### config.mk
export PLATFORM = asap7
export DESIGN_NAME = stopwatch_timer_datapath_flat
export DESIGN_NICKNAME = d
export VERILOG_FILES = /design/src/rtl/stopwatch_timer_datapath_if.sv /design/src/rtl/stopwatch_timer_datapath.sv /design/src/flat_wrapper.sv
export SDC_FILE = /design/constraint.sdc
export NUM_CORES = 1
export LEC_CHECK = 0
export BUFFER_PORTS_ARGS = -buffer_cell BUFx2_ASAP7_75t_R
export CAP_MARGIN = 10
export CORE_AREA = 1 1 10.6 10.8
export CORNER = WC
export CTS_BUF_LIST = BUFx16f_ASAP7_75t_R
export DETAILED_ROUTE_END_ITERATION = 12
export DIE_AREA = 0 0 11.6 11.8
export HOLD_SLACK_MARGIN = 12.0
export PLACE_DENSITY = 0.79
export SYNTH_ARGS = -nofsm -noshare
export SYNTH_HDL_FRONTEND = slang
export SYNTH_SLANG_ARGS = --single-unit
### constraint.sdc
# times in ps, capacitances in fF
create_clock -name clk -period 640 [get_ports clk]
set_input_delay 64 -clock clk [delete_from_list [all_inputs] [get_ports clk]]
set_output_delay 64 -clock clk [all_outputs]
set_load 3 [all_outputs]
### src/rtl/stopwatch_timer_datapath_if.sv
// rtl/stopwatch_timer_datapath_if.sv - control and time bus between button controller, time core and display
interface stopwatch_timer_datapath_if;
    logic       run;
    logic       clear;
    logic       mode;
    logic       set_en;
    logic [1:0] set_sel;
    logic       inc;
    logic       dec;
    logic       lap;
    logic [6:0] msec;
    logic [5:0] sec;
    logic [5:0] min;
    logic [4:0] hour;
    logic [6:0] lap_msec;
    logic [5:0] lap_sec;
    logic [5:0] lap_min;
    logic [4:0] lap_hour;
    logic       lap_valid;
    logic       done;
    logic       overflow;
    logic       running;

    modport master (
        output run, clear, mode, set_en, set_sel, inc, dec, lap,
        input  msec, sec, min, hour, lap_msec, lap_sec, lap_min, lap_hour,
        input  lap_valid, done, overflow, running
    );

    modport slave (
        input  run, clear, mode, set_en, set_sel, inc, dec, lap,
        output msec, sec, min, hour, lap_msec, lap_sec, lap_min, lap_hour,
        output lap_valid, done, overflow, running
    );
endinterface

### src/rtl/stopwatch_timer_datapath.sv
// rtl/stopwatch_timer_datapath.sv - HH:MM:SS:CC up/down time core; lap capture under STOPWATCH_LAP_EN
module stopwatch_timer_datapath #(
    parameter int CLK_FREQ = 100_000_000,
    parameter int TICK_HZ  = 100,
    parameter int HOUR_MAX = 24
) (
    input  logic                          clk,
    input  logic                          reset,
    stopwatch_timer_datapath_if.slave     bus
);
    localparam int             DIV        = CLK_FREQ / TICK_HZ;
    localparam int             PW         = $clog2(DIV);
    localparam logic [PW-1:0]  PRESC_LAST = PW'(DIV - 1);
    localparam logic [4:0]     HOUR_LAST  = 5'(HOUR_MAX - 1);

    logic [PW-1:0] presc_q;
    logic [6:0]    msec_q;
    logic [5:0]    sec_q, min_q;
    logic [4:0]    hour_q;
    logic          done_q, overflow_q, mode_q;
    logic          running, tick;

    logic [6:0]    t_msec;
    logic [5:0]    t_sec, t_min;
    logic [4:0]    t_hour;
    logic          t_ovf, t_done, is_zero;

    assign running = bus.run & ~bus.set_en & ~(bus.mode & done_q);
    assign tick    = running && (presc_q == PRESC_LAST);

    function automatic logic [6:0] fld_step(input logic [6:0] v, input logic [6:0] last,
                                            input logic up);
        if (up)
            return (v == last) ? 7'd0 : v + 7'd1;
        else
            return (v == 7'd0) ? last : v - 7'd1;
    endfunction

    // Whole carry/borrow chain resolves in one cycle so all fields move on the same edge.
    always_comb begin
        t_msec  = msec_q;
        t_sec   = sec_q;
        t_min   = min_q;
        t_hour  = hour_q;
        t_ovf   = 1'b0;
        t_done  = 1'b0;
        is_zero = (msec_q == 7'd0) && (sec_q == 6'd0) && (min_q == 6'd0) && (hour_q == 5'd0);
        if (!bus.mode) begin
            t_msec = (msec_q == 7'd99) ? 7'd0 : msec_q + 7'd1;
            if (msec_q == 7'd99) begin
                t_sec = (sec_q == 6'd59) ? 6'd0 : sec_q + 6'd1;
                if (sec_q == 6'd59) begin
                    t_min = (min_q == 6'd59) ? 6'd0 : min_q + 6'd1;
                    if (min_q == 6'd59) begin
                        t_hour = (hour_q == HOUR_LAST) ? 5'd0 : hour_q + 5'd1;
                        t_ovf  = (hour_q == HOUR_LAST);
                    end
                end
            end
        end else if (is_zero) begin
            t_done = 1'b1;
        end else begin
            t_msec = (msec_q == 7'd0) ? 7'd99 : msec_q - 7'd1;
            if (msec_q == 7'd0) begin
                t_sec = (sec_q == 6'd0) ? 6'd59 : sec_q - 6'd1;
                if (sec_q == 6'd0) begin
                    t_min = (min_q == 6'd0) ? 6'd59 : min_q - 6'd1;
                    if (min_q == 6'd0)
                        t_hour = hour_q - 5'd1;
                end
            end
            t_done = (msec_q == 7'd1) && (sec_q == 6'd0) && (min_q == 6'd0) && (hour_q == 5'd0);
        end
    end

    always_ff @(posedge clk) begin
        if (reset) begin
            presc_q    <= '0;
            msec_q     <= '0;
            sec_q      <= '0;
            min_q      <= '0;
            hour_q     <= '0;
            done_q     <= 1'b0;
            overflow_q <= 1'b0;
            mode_q     <= bus.mode;
        end else begin
            mode_q     <= bus.mode;
            overflow_q <= 1'b0;
            if (bus.clear) begin
                presc_q <= '0;
                msec_q  <= '0;
                sec_q   <= '0;
                min_q   <= '0;
                hour_q  <= '0;
                done_q  <= 1'b0;
            end else if (bus.set_en) begin
                if (bus.inc ^ bus.dec) begin
                    case (bus.set_sel)
                        2'd0:    msec_q <= fld_step(msec_q, 7'd99, bus.inc);
                        2'd1:    sec_q  <= 6'(fld_step({1'b0, sec_q}, 7'd59, bus.inc));
                        2'd2:    min_q  <= 6'(fld_step({1'b0, min_q}, 7'd59, bus.inc));
                        default: hour_q <= 5'(fld_step({2'b00, hour_q}, {2'b00, HOUR_LAST}, bus.inc));
                    endcase
                end
                if (bus.inc | bus.dec | (bus.mode != mode_q))
                    done_q <= 1'b0;
            end else begin
                if (running)
                    presc_q <= tick ? '0 : presc_q + 1'b1;
                if (tick) begin
                    msec_q     <= t_msec;
                    sec_q      <= t_sec;
                    min_q      <= t_min;
                    hour_q     <= t_hour;
                    overflow_q <= t_ovf;
                    if (t_done)
                        done_q <= 1'b1;
                end
                if (bus.mode != mode_q)
                    done_q <= 1'b0;
            end
        end
    end

`ifdef STOPWATCH_LAP_EN
    logic [6:0] lap_msec_q;
    logic [5:0] lap_sec_q, lap_min_q;
    logic [4:0] lap_hour_q;
    logic       lap_valid_q;

    // Captures the register values, i.e. the time before this edge's tick.
    always_ff @(posedge clk) begin
        if (reset || bus.clear) begin
            lap_msec_q  <= '0;
            lap_sec_q   <= '0;
            lap_min_q   <= '0;
            lap_hour_q  <= '0;
            lap_valid_q <= 1'b0;
        end else if (bus.lap) begin
            lap_msec_q  <= msec_q;
            lap_sec_q   <= sec_q;
            lap_min_q   <= min_q;
            lap_hour_q  <= hour_q;
            lap_valid_q <= 1'b1;
        end
    end

    assign bus.lap_msec  = lap_msec_q;
    assign bus.lap_sec   = lap_sec_q;
    assign bus.lap_min   = lap_min_q;
    assign bus.lap_hour  = lap_hour_q;
    assign bus.lap_valid = lap_valid_q;
`else
    logic unused_lap;
    assign unused_lap    = bus.lap;
    assign bus.lap_msec  = '0;
    assign bus.lap_sec   = '0;
    assign bus.lap_min   = '0;
    assign bus.lap_hour  = '0;
    assign bus.lap_valid = 1'b0;
`endif

    assign bus.msec     = msec_q;
    assign bus.sec      = sec_q;
    assign bus.min      = min_q;
    assign bus.hour     = hour_q;
    assign bus.done     = done_q;
    assign bus.overflow = overflow_q;
    assign bus.running  = running;
endmodule
### src/flat_wrapper.sv
// flat-port wrapper written by rule: the top's interface ports become plain ports
module stopwatch_timer_datapath_flat 
#(
    parameter int CLK_FREQ = 100_000_000,
    parameter int TICK_HZ  = 100,
    parameter int HOUR_MAX = 24
)
  (clk, reset, bus_run, bus_clear, bus_mode, bus_set_en, bus_set_sel, bus_inc, bus_dec, bus_lap, bus_msec, bus_sec, bus_min, bus_hour, bus_lap_msec, bus_lap_sec, bus_lap_min, bus_lap_hour, bus_lap_valid, bus_done, bus_overflow, bus_running);
  stopwatch_timer_datapath_if bus_i ();
  input  logic clk;
  input  logic reset;
  input wire logic [$bits(bus_i.run)-1:0] bus_run;
  input wire logic [$bits(bus_i.clear)-1:0] bus_clear;
  input wire logic [$bits(bus_i.mode)-1:0] bus_mode;
  input wire logic [$bits(bus_i.set_en)-1:0] bus_set_en;
  input wire logic [$bits(bus_i.set_sel)-1:0] bus_set_sel;
  input wire logic [$bits(bus_i.inc)-1:0] bus_inc;
  input wire logic [$bits(bus_i.dec)-1:0] bus_dec;
  input wire logic [$bits(bus_i.lap)-1:0] bus_lap;
  output wire logic [$bits(bus_i.msec)-1:0] bus_msec;
  output wire logic [$bits(bus_i.sec)-1:0] bus_sec;
  output wire logic [$bits(bus_i.min)-1:0] bus_min;
  output wire logic [$bits(bus_i.hour)-1:0] bus_hour;
  output wire logic [$bits(bus_i.lap_msec)-1:0] bus_lap_msec;
  output wire logic [$bits(bus_i.lap_sec)-1:0] bus_lap_sec;
  output wire logic [$bits(bus_i.lap_min)-1:0] bus_lap_min;
  output wire logic [$bits(bus_i.lap_hour)-1:0] bus_lap_hour;
  output wire logic [$bits(bus_i.lap_valid)-1:0] bus_lap_valid;
  output wire logic [$bits(bus_i.done)-1:0] bus_done;
  output wire logic [$bits(bus_i.overflow)-1:0] bus_overflow;
  output wire logic [$bits(bus_i.running)-1:0] bus_running;
  assign bus_i.run = bus_run;
  assign bus_i.clear = bus_clear;
  assign bus_i.mode = bus_mode;
  assign bus_i.set_en = bus_set_en;
  assign bus_i.set_sel = bus_set_sel;
  assign bus_i.inc = bus_inc;
  assign bus_i.dec = bus_dec;
  assign bus_i.lap = bus_lap;
  assign bus_msec = bus_i.msec;
  assign bus_sec = bus_i.sec;
  assign bus_min = bus_i.min;
  assign bus_hour = bus_i.hour;
  assign bus_lap_msec = bus_i.lap_msec;
  assign bus_lap_sec = bus_i.lap_sec;
  assign bus_lap_min = bus_i.lap_min;
  assign bus_lap_hour = bus_i.lap_hour;
  assign bus_lap_valid = bus_i.lap_valid;
  assign bus_done = bus_i.done;
  assign bus_overflow = bus_i.overflow;
  assign bus_running = bus_i.running;
  stopwatch_timer_datapath #(.CLK_FREQ(CLK_FREQ), .TICK_HZ(TICK_HZ), .HOUR_MAX(HOUR_MAX)) u_core (.clk(clk), .reset(reset), .bus(bus_i));
endmodule
-- Word-level counts from Yosys, hierarchy flattened
Cells that the tools add are included.
Widths: inputs -> output; s select.
- register bits after elaboration: 47
- logic and storage cells: 142
- $add $sub $neg: 15
- equality and inequality tests: 19
- mux-type cells: 61
- bitwise logic cells: 12
- reductions and logical operators: 27
- operator list (cell ; number):
    $mux 6 ; 28
    $mux 5 ; 16
    $mux 7 ; 9
    $add 6x1->6 const B ; 4
    $sub 6x1->6 const B ; 4
    $add 20x1->20 const B ; 1
    $eq 20x20->1 const B ; 1
    $mux 20 ; 1
    $reduce_bool 3->1 ; 5
    $eq 6x6->1 const B ; 2
    $logic_not 6->1 ; 2
    $add 5x1->5 const B ; 2
    $ne 2x1->1 const B ; 5
    $reduce_and 10->1 ; 1
    $sub 5x1->5 const B ; 2
    $ne 3x1->1 const B ; 3
    $reduce_and 8->1 ; 1
    $reduce_or 8->1 ; 1
    $add 7x1->7 const B ; 1
    $eq 7x1->1 const B ; 1
    $eq 7x7->1 const B ; 1
    $logic_and 1x1->1 ; 7
    $logic_not 7->1 ; 1
    $mux 1 ; 7
    other kinds (20) ; 28

-- Logic depth before layout (Yosys ltp)
Gate-level depths: netlist of the first run.
- word-level depth: 10
- gate-level depth with buffers: 10
- mapped depth without buffers: 8

-- Least setup slack after synthesis of the first run
Ideal clock, no wire load.
- kind: reg2reg
- start: register u_core.sec_q[3] (netlist: u_core.bus.sec[3])
- end: register u_core.min_q[2] (netlist: u_core.bus.min[2])
- setup time: 7.9 ps
- data arrival time: 538.3 ps
- data required time: 632.1 ps
- setup slack: 93.8 ps
- stages on the path, launching flop included: 11
- period minus slack after synthesis: 546.2 ps
- cells stage by stage: DFFHQNx1 BUFx4f OR3x1 OR4x1 OA21x2 OR4x1 OR3x1 BUFx6f OR2x2 OA211x2 BUFx6f
- word-level cells in the longest chain between the ends: 6
- elaborated cells between the ends (all ways): 9
- classes of those cells: eq/ne (3); reduce/logical (6)
- ends and longest elaborated chain (item ; RTL line ; RTL):
    start, declared ; stopwatch_timer_datapath.sv:18 ; logic [5:0] sec_q, min_q;
    start signal, assigned ; stopwatch_timer_datapath.sv:100 ; 2'd1: sec_q <= 6'(fld_step({1'b0, sec_q}, 7'd59, bus.inc));
    start signal, assigned ; stopwatch_timer_datapath.sv:112 ; sec_q <= t_sec;
    $logic_not 6->1 ; stopwatch_timer_datapath.sv:47, stopwatch_timer_datapath.sv:66 ;
    $logic_and 1x1->1 (3 in series) ; stopwatch_timer_datapath.sv:47 ; is_zero = (msec_q == 7'd0) && (sec_q == 6'd0) && (min_q == 6'd0) && (hour_q == 5'd0);
    $ne 3x3->1 (no source line) ; - ;
    $reduce_and 8->1 (no source line) * ; - ;
    end signal, assigned ; stopwatch_timer_datapath.sv:101 ; 2'd2: min_q <= 6'(fld_step({1'b0, min_q}, 7'd59, bus.inc));
    end signal, assigned ; stopwatch_timer_datapath.sv:113 ; min_q <= t_min;
    end, declared ; stopwatch_timer_datapath.sv:18 ;
Every way passes the cells marked *; elsewhere a longest branch is shown, timed or not.
A chain may end at the register's enable or synchronous reset.

-- Worst setup path in the final report of the first run
- start: register u_core.sec_q[1] (netlist: u_core.bus.sec[1])
- end: register u_core.min_q[2] (netlist: u_core.bus.min[2])
Same word-level chain as after synthesis.

==> reports/results.tsv, run 1 <==
metric	value	unit
run_status	complete, no violations	
cts_buffers	5	
synth.top_cells.by_area	DFFHQNx1_ASAP7_75t_R 28%, BUFx2_ASAP7_75t_R 7.5%, XNOR2x2_ASAP7_75t_R 5.9%, AND3x1_ASAP7_75t_R 5.0%, AND2x2_ASAP7_75t_R 4.8%	
route.detailed.drc	0	
clock-root-buffer	BUFx16f_ASAP7_75t_R	
fp.coreArea	92.9	sq um
m4_length	73	microns
post-cts-setup-buffer-count	0	
timing.setup.tns	0	ps
grt.total_usage	0.0774	
synthesis.area	49.3	sq um
fin_nets	456	
grt_setup_unrepaired	no	
final_cell_area	52.9	sq um
synth_seq_area_share	0.278	
flow.area_growth_from_synthesis	7.18	%
netlist_instances	431	
regToRegStartpoint	u_core.bus.sec[1]	
grt_pass1_vias	3355	
rows	36	
worst_hold_path_type	in -> reg	
m3_length	424	microns
final_util	0.569	
die_y	11.8	microns
timing.critical_path.from	u_core.bus.sec[1]	
maximum_number_of_pins_on_one_net_before_global_route_repair	24	
m2_wirelength	349	microns
timing.final.crit_period	563	ps
totalPowerFinal	0.180	mW
cts_resized	0	
drt_wl_total	888	microns
timing.final.max_slew_violations	0	
fin_ws	77.3	ps
cts_stage_hold_buffer_count	0	
clkLatencyLatePin	59	ps
mostFrequentLayoutCell	DFFHQNx1_ASAP7_75t_R	
power_per_cell_area	3400	mW/mm^2
synth.yosys.warnings	1	
fin_worst_skew	5.12	ps
share_of_post_route_cells_with_drive_strength_above_1	0.323	
multi_input_gate_area_in_the_final_layout	29.0	sq um
htree_levels	2	
count_of_routing_violations_after_the_opening_detailed_route_iteration	94	
crit_path_start_kind	flip-flop	
first_pass_iters	3	
drv.max_cap_violation_count	0	
worstPathMaxFanout	8	
post-place-cells	510	
synth.largest_area_cell	DFFHQNx1_ASAP7_75t_R	
final_cell_count_no_fill	518	
power.leakage	688	nW
worst_setup_hold_path_clk_slew	18	ps
netlist-cell-type-count	33	
placedInstanceArea	51.0	sq um
critPathCaptureType	flip-flop	
diodes	0	
global_route.overflow_total	0	
timing_worst_setup_path_type	reg -> reg	
timing.max_slew.rel_slack	0.309	
io_pins	63	
worst_ir_drop_vdd	2.01	mV
worstMarginPinSlew	221	ps
wl_per_cell	1.71	microns
preCtsSetupSlack	76.8	ps
cp.required	690	ps
die_w	11.6	microns
hold_viol_final	0	
grt_first_pass_wirelength	1.42	mm
place_hpwl	669	microns
seqCellArea	13.7	sq um
worst_ep_arrival_time	613	ps
min-delay-start	bus_mode	
avgSynthCellArea	0.114	sq um
final.fill_count	520	
yosysTopAreaCellShare	0.278	
vias	3643	
clock-sinks	47	
final_cell_mix	47 x DFFHQNx1_ASAP7_75t_R, 43 x INVx1_ASAP7_75t_R, 42 x BUFx2_ASAP7_75t_R	
final_antenna_net_count	0	
port_buffers	36	
floorplan.initialDensity	0.531	
ys_ff_latch	47	
dieArea	137	sq um
routed_via_density	7.03	
finalCritPeriodShare	0.879	
place_congestion	0.564	
clock_tree.buffer_depth	2	
cts_tree	done	
fmax_achieved	1.78	GHz
report.final.setup_viol	0	
fin_worst_hold_slack	33.6	ps
## cell usage after synthesis, drive strengths merged
master,n
AND3,28
XNOR2,18
XOR2,4
AOI21,10
NOR2,13
AOI22,1
AND5,5
AO21,24
AND4,12
AO22,2
AO211,1
INV,44
OR3,22
OR2,11
OA211,13
OA21,17
AND2,27
TIELO,1
DFFHQN,47
NOR3,2
OR4,20
OR5,4
NAND2,23
AOI211,2
AO221,3
BUF,60
OAI21,8
AO33,1
AO32,8
## layer usage
metal  track usage  up-vias  share of wire
M4          0.0256       39          0.082
M7               0        -              0
M6               0        0              0
M5          0.0279        0          0.046
M1               -     1467              -
M3           0.154      190           0.48
M2           0.172     1947           0.39
## power by group
group          internal (mW)  total (mW)  switching (mW)
Sequential            0.0704      0.0721         0.00158
Clock                 0.0445      0.0740          0.0295
Combinational         0.0153      0.0335          0.0177
## flip-flops by register name, indices dropped and copies added (netlist names)
name and cells:
u_core.mode_q 1, u_core.bus.overflow 1, u_core.bus.done 1, u_core.presc_q 20, u_core.bus.sec 6, u_core.bus.hour 5
u_core.bus.min 6, u_core.bus.msec 7
## critical path, stage by stage (launching register included)
cell	delay [ps]
DFFHQNx1_ASAP7_75t_R	111
OR3x1_ASAP7_75t_R	66
OR4x1_ASAP7_75t_R	85
OA21x2_ASAP7_75t_R	53
OR4x1_ASAP7_75t_R	56
OR3x1_ASAP7_75t_R	82
OR2x2_ASAP7_75t_R	49
OA211x2_ASAP7_75t_R	53
## cells by family (layout without fill, tap and decap cells)
family,after synthesis,count (layout),synth area share
XOR/XNOR,22,22,0.0716
flip-flops,47,47,0.278
other,1,25,0.000887
AND/OR/NAND/NOR,167,167,0.314
buffers and inverters,104,95,0.134
AO/OA/AOI/OAI,90,90,0.202
## final timing paths
kind	to	slack (ps)	cells past startpoint
worst max-delay path	u_core.bus.min[2]	77	7
worst min-delay path	u_core.mode_q	34	1
worst max register to register	u_core.bus.min[2]	77	7
worst min register to register	u_core.presc_q[18]	103	2
## layout make-up
class                      instances  area share
inverter                          44      0.0367
clock inverter                     3     0.00552
tie                               25      0.0207
tap                               72      0.0397
timing repair buffer              43      0.0596
clock buffer                       5      0.0303
sequential                        47       0.259
multi-input combinational        279       0.548
No activity file was read; power rests on OpenSTA's default activity.
==> run 2, diff against run 1 <==
BUFFER_PORTS_ARGS = -buffer_cell BUFx4_ASAP7_75t_R   (was -buffer_cell BUFx2_ASAP7_75t_R)
==> run 2 against run 1 <==
- final cell count rose by 0.58%
- total power rose by 4.0%
- flip-flop and latch count did not move
- first-iteration DRC count rose by 6.4%
- fmax rose by 2.4%
- routed wire length rose by 2.5%
- count of clock-buffer cells in the layout rose by 1
- cell area rose by 2.8%
- critical path type unchanged
- largest cell class unchanged
==> reports/results.tsv, run 2 (synthesis results as in run 1) <==
metric	value	unit	change
wl_per_cell	1.75	microns	+1.9%
clock_tree.buffer_depth	2		unchanged
port_buffers	36		unchanged
worst_hold_path_type	in -> reg		
drt_wl_total	910	microns	+2.5%
power.leakage	753	nW	+9.4%
p_comb_frac	0.187		about the same
p_sw_frac	0.255		-0.0164
hold_viol_final	0		unchanged
post-place-cells	513		+0.59%
io_pins	63		unchanged
cts_stage_hold_buffer_count	0		unchanged
pwr-share-clk	0.427		+0.015
clock-root-buffer	BUFx16f_ASAP7_75t_R		
worstMarginPinSlew	190	ps	-31.1 ps
worst_ep_arrival_time	598	ps	-15 ps
timing.setup.tns	0	ps	unchanged
timing.max_slew.rel_slack	0.406		+0.0973
final_antenna_net_count	0		unchanged
largest-register	u_core.presc_q		
critPathCaptureType	flip-flop		
dieArea	137	sq um	unchanged
grt_setup_unrepaired	no		
number_of_flip_flops_under_the_largest_register_name	20		unchanged
htree_levels	2		unchanged
timing.final.max_slew_violations	0		unchanged
global_route.overflow_total	0		unchanged
critical_path.cell_chain	AND4x1 > AND4x1 > AND5x1 > INVx1 > AND4x1 > AO21x1 > OA211x2		
timing.final.crit_period	550	ps	-12.9 ps
cp.required	689	ps	-2 ps
final.fill_count	519		-0.19%
final_util	0.585		+0.0157
final_cell_count_no_fill	521		+0.58%
flow.area_growth_from_synthesis	10.1	%	
worst_ir_drop_vdd	2.03	mV	+0.66%
run_status	complete, no violations		
seqCellArea	13.7	sq um	unchanged
final_cell_mix	47 x DFFHQNx1_ASAP7_75t_R, 43 x INVx1_ASAP7_75t_R, 36 x BUFx4_ASAP7_75t_R		
clkLatencyLatePin	57	ps	-2 ps
grt_pass1_vias	3510		+4.6%
diodes	0		unchanged
grt_first_pass_wirelength	1.51	mm	+6.0%
mostFrequentLayoutCell	DFFHQNx1_ASAP7_75t_R		
share_of_post_route_cells_with_drive_strength_above_1	0.327		+0.00452
p_switching	0.0477	mW	-2.3%
place_congestion	0.547		-3.0%
die_w	11.6	microns	unchanged
fmax_achieved	1.82	GHz	+2.4%
drv.max_cap_violation_count	0		unchanged
path_buf_inv	1		+1
worstPathMaxFanout	9		+1
fin_worst_skew	3.49	ps	-1.63 ps
critPathMaxStageDelay	118	ps	+7 ps
routed_via_density	7.25		+3.1%
cp_common_cell	AND4x1_ASAP7_75t_R		
power_per_cell_area	3440	mW/mm^2	+1.2%
multi_input_gate_area_in_the_final_layout	29.0	sq um	unchanged
clock-sinks	47		unchanged
top_cell_family_by_delay_on_the_critical_path	simple AND/OR/NAND/NOR gates		
worst_path_max_delay_cell	DFFHQNx1_ASAP7_75t_R		
first_pass_iters	4		+1
rows	36		unchanged
maximum_number_of_pins_on_one_net_before_global_route_repair	29		+21%
die_y	11.8	microns	unchanged
fin_nets	459		+0.66%
cts_tree	done		
crit_path_start_kind	flip-flop		
cts_buffers	5		unchanged
fp.coreArea	92.9	sq um	unchanged
post-cts-setup-buffer-count	0		unchanged
p_int	0.138	mW	+6.3%
finalCritPeriodShare	0.859		-0.0202
route.detailed.drc	0		unchanged
grt.total_usage	0.0812		+0.00378
floorplan.initialDensity	0.531		unchanged
worst_setup_hold_path_clk_slew	18	ps	about the same
cts_resized	0		unchanged
count_of_routing_violations_after_the_opening_detailed_route_iteration	100		+6.4%
place_hpwl	691	microns	+3.3%
vias	3777		+3.7%
report.final.setup_viol	0		unchanged
power.share.sequential	0.386		-0.015
totalPowerFinal	0.187	mW	+4.0%
timing_worst_setup_path_type	reg -> reg		
## run 2: cell types whose count changed in the layout (fill, tap and decap cells not counted)
cell,delta
BUFx16f_ASAP7_75t_R,+1
INVx2_ASAP7_75t_R,+1
BUFx2_ASAP7_75t_R,-33
INVx3_ASAP7_75t_R,-1
BUFx4_ASAP7_75t_R,+36
INVx6_ASAP7_75t_R,-1
## run 2: worst paths after layout
| check | from | to | slack [ps] | cells past startpoint |
|---|---|---|---|---|
| setup / recovery | u_core.bus.sec[2] | u_core.bus.hour[4] | 90 | 7 |
| setup reg to reg | u_core.bus.sec[2] | u_core.bus.hour[4] | 90 | 7 |
| hold reg to reg | u_core.presc_q[18] | u_core.presc_q[18] | 103 | 2 |
| hold / removal | bus_mode | u_core.mode_q | 37 | 1 |
## run 2: power groups by stage
stage          combinational [mW]  sequential, mW  clock, mW
2_1_floorplan              0.0333          0.0733          0
3_3_place_gp               0.0343          0.0739          0
3_5_place_dp               0.0347          0.0739          0
4_1_cts                    0.0348          0.0721     0.0798
5_1_grt                    0.0366          0.0721     0.0821
6_report                   0.0350          0.0721     0.0797
## run 2: metrics by stage
stage,worst slack (ps),hold WS [ps],instance area (sq um)
floorplan,93.8,48.0,50.4
global placement,101,96.6,52.2
detailed placement,96.8,96.6,52.2
CTS,95.0,36.0,54.3
global route,80.1,36.6,54.3
finish,90.2,37.4,54.3
## run 2: metal layers
| metal | wire length [microns] | GRT usage |
|---|---|---|
| M6 | 0 | 0 |
| M7 | 0 | 0 |
| M4 | 85 | 0.0253 |
| M5 | 39 | 0.0233 |
| M2 | 348 | 0.178 |
| M3 | 436 | 0.168 |
## run 2: final cells by class
cell class	count	share of cell area
Clock inverter	2	0.00295
Sequential cell	47	0.252
Inverter	44	0.0357
Multi-Input combinational cell	279	0.533
Tie cell	25	0.0201
Clock buffer	6	0.0354
Tap cell	72	0.0387
Timing Repair Buffer	46	0.0813
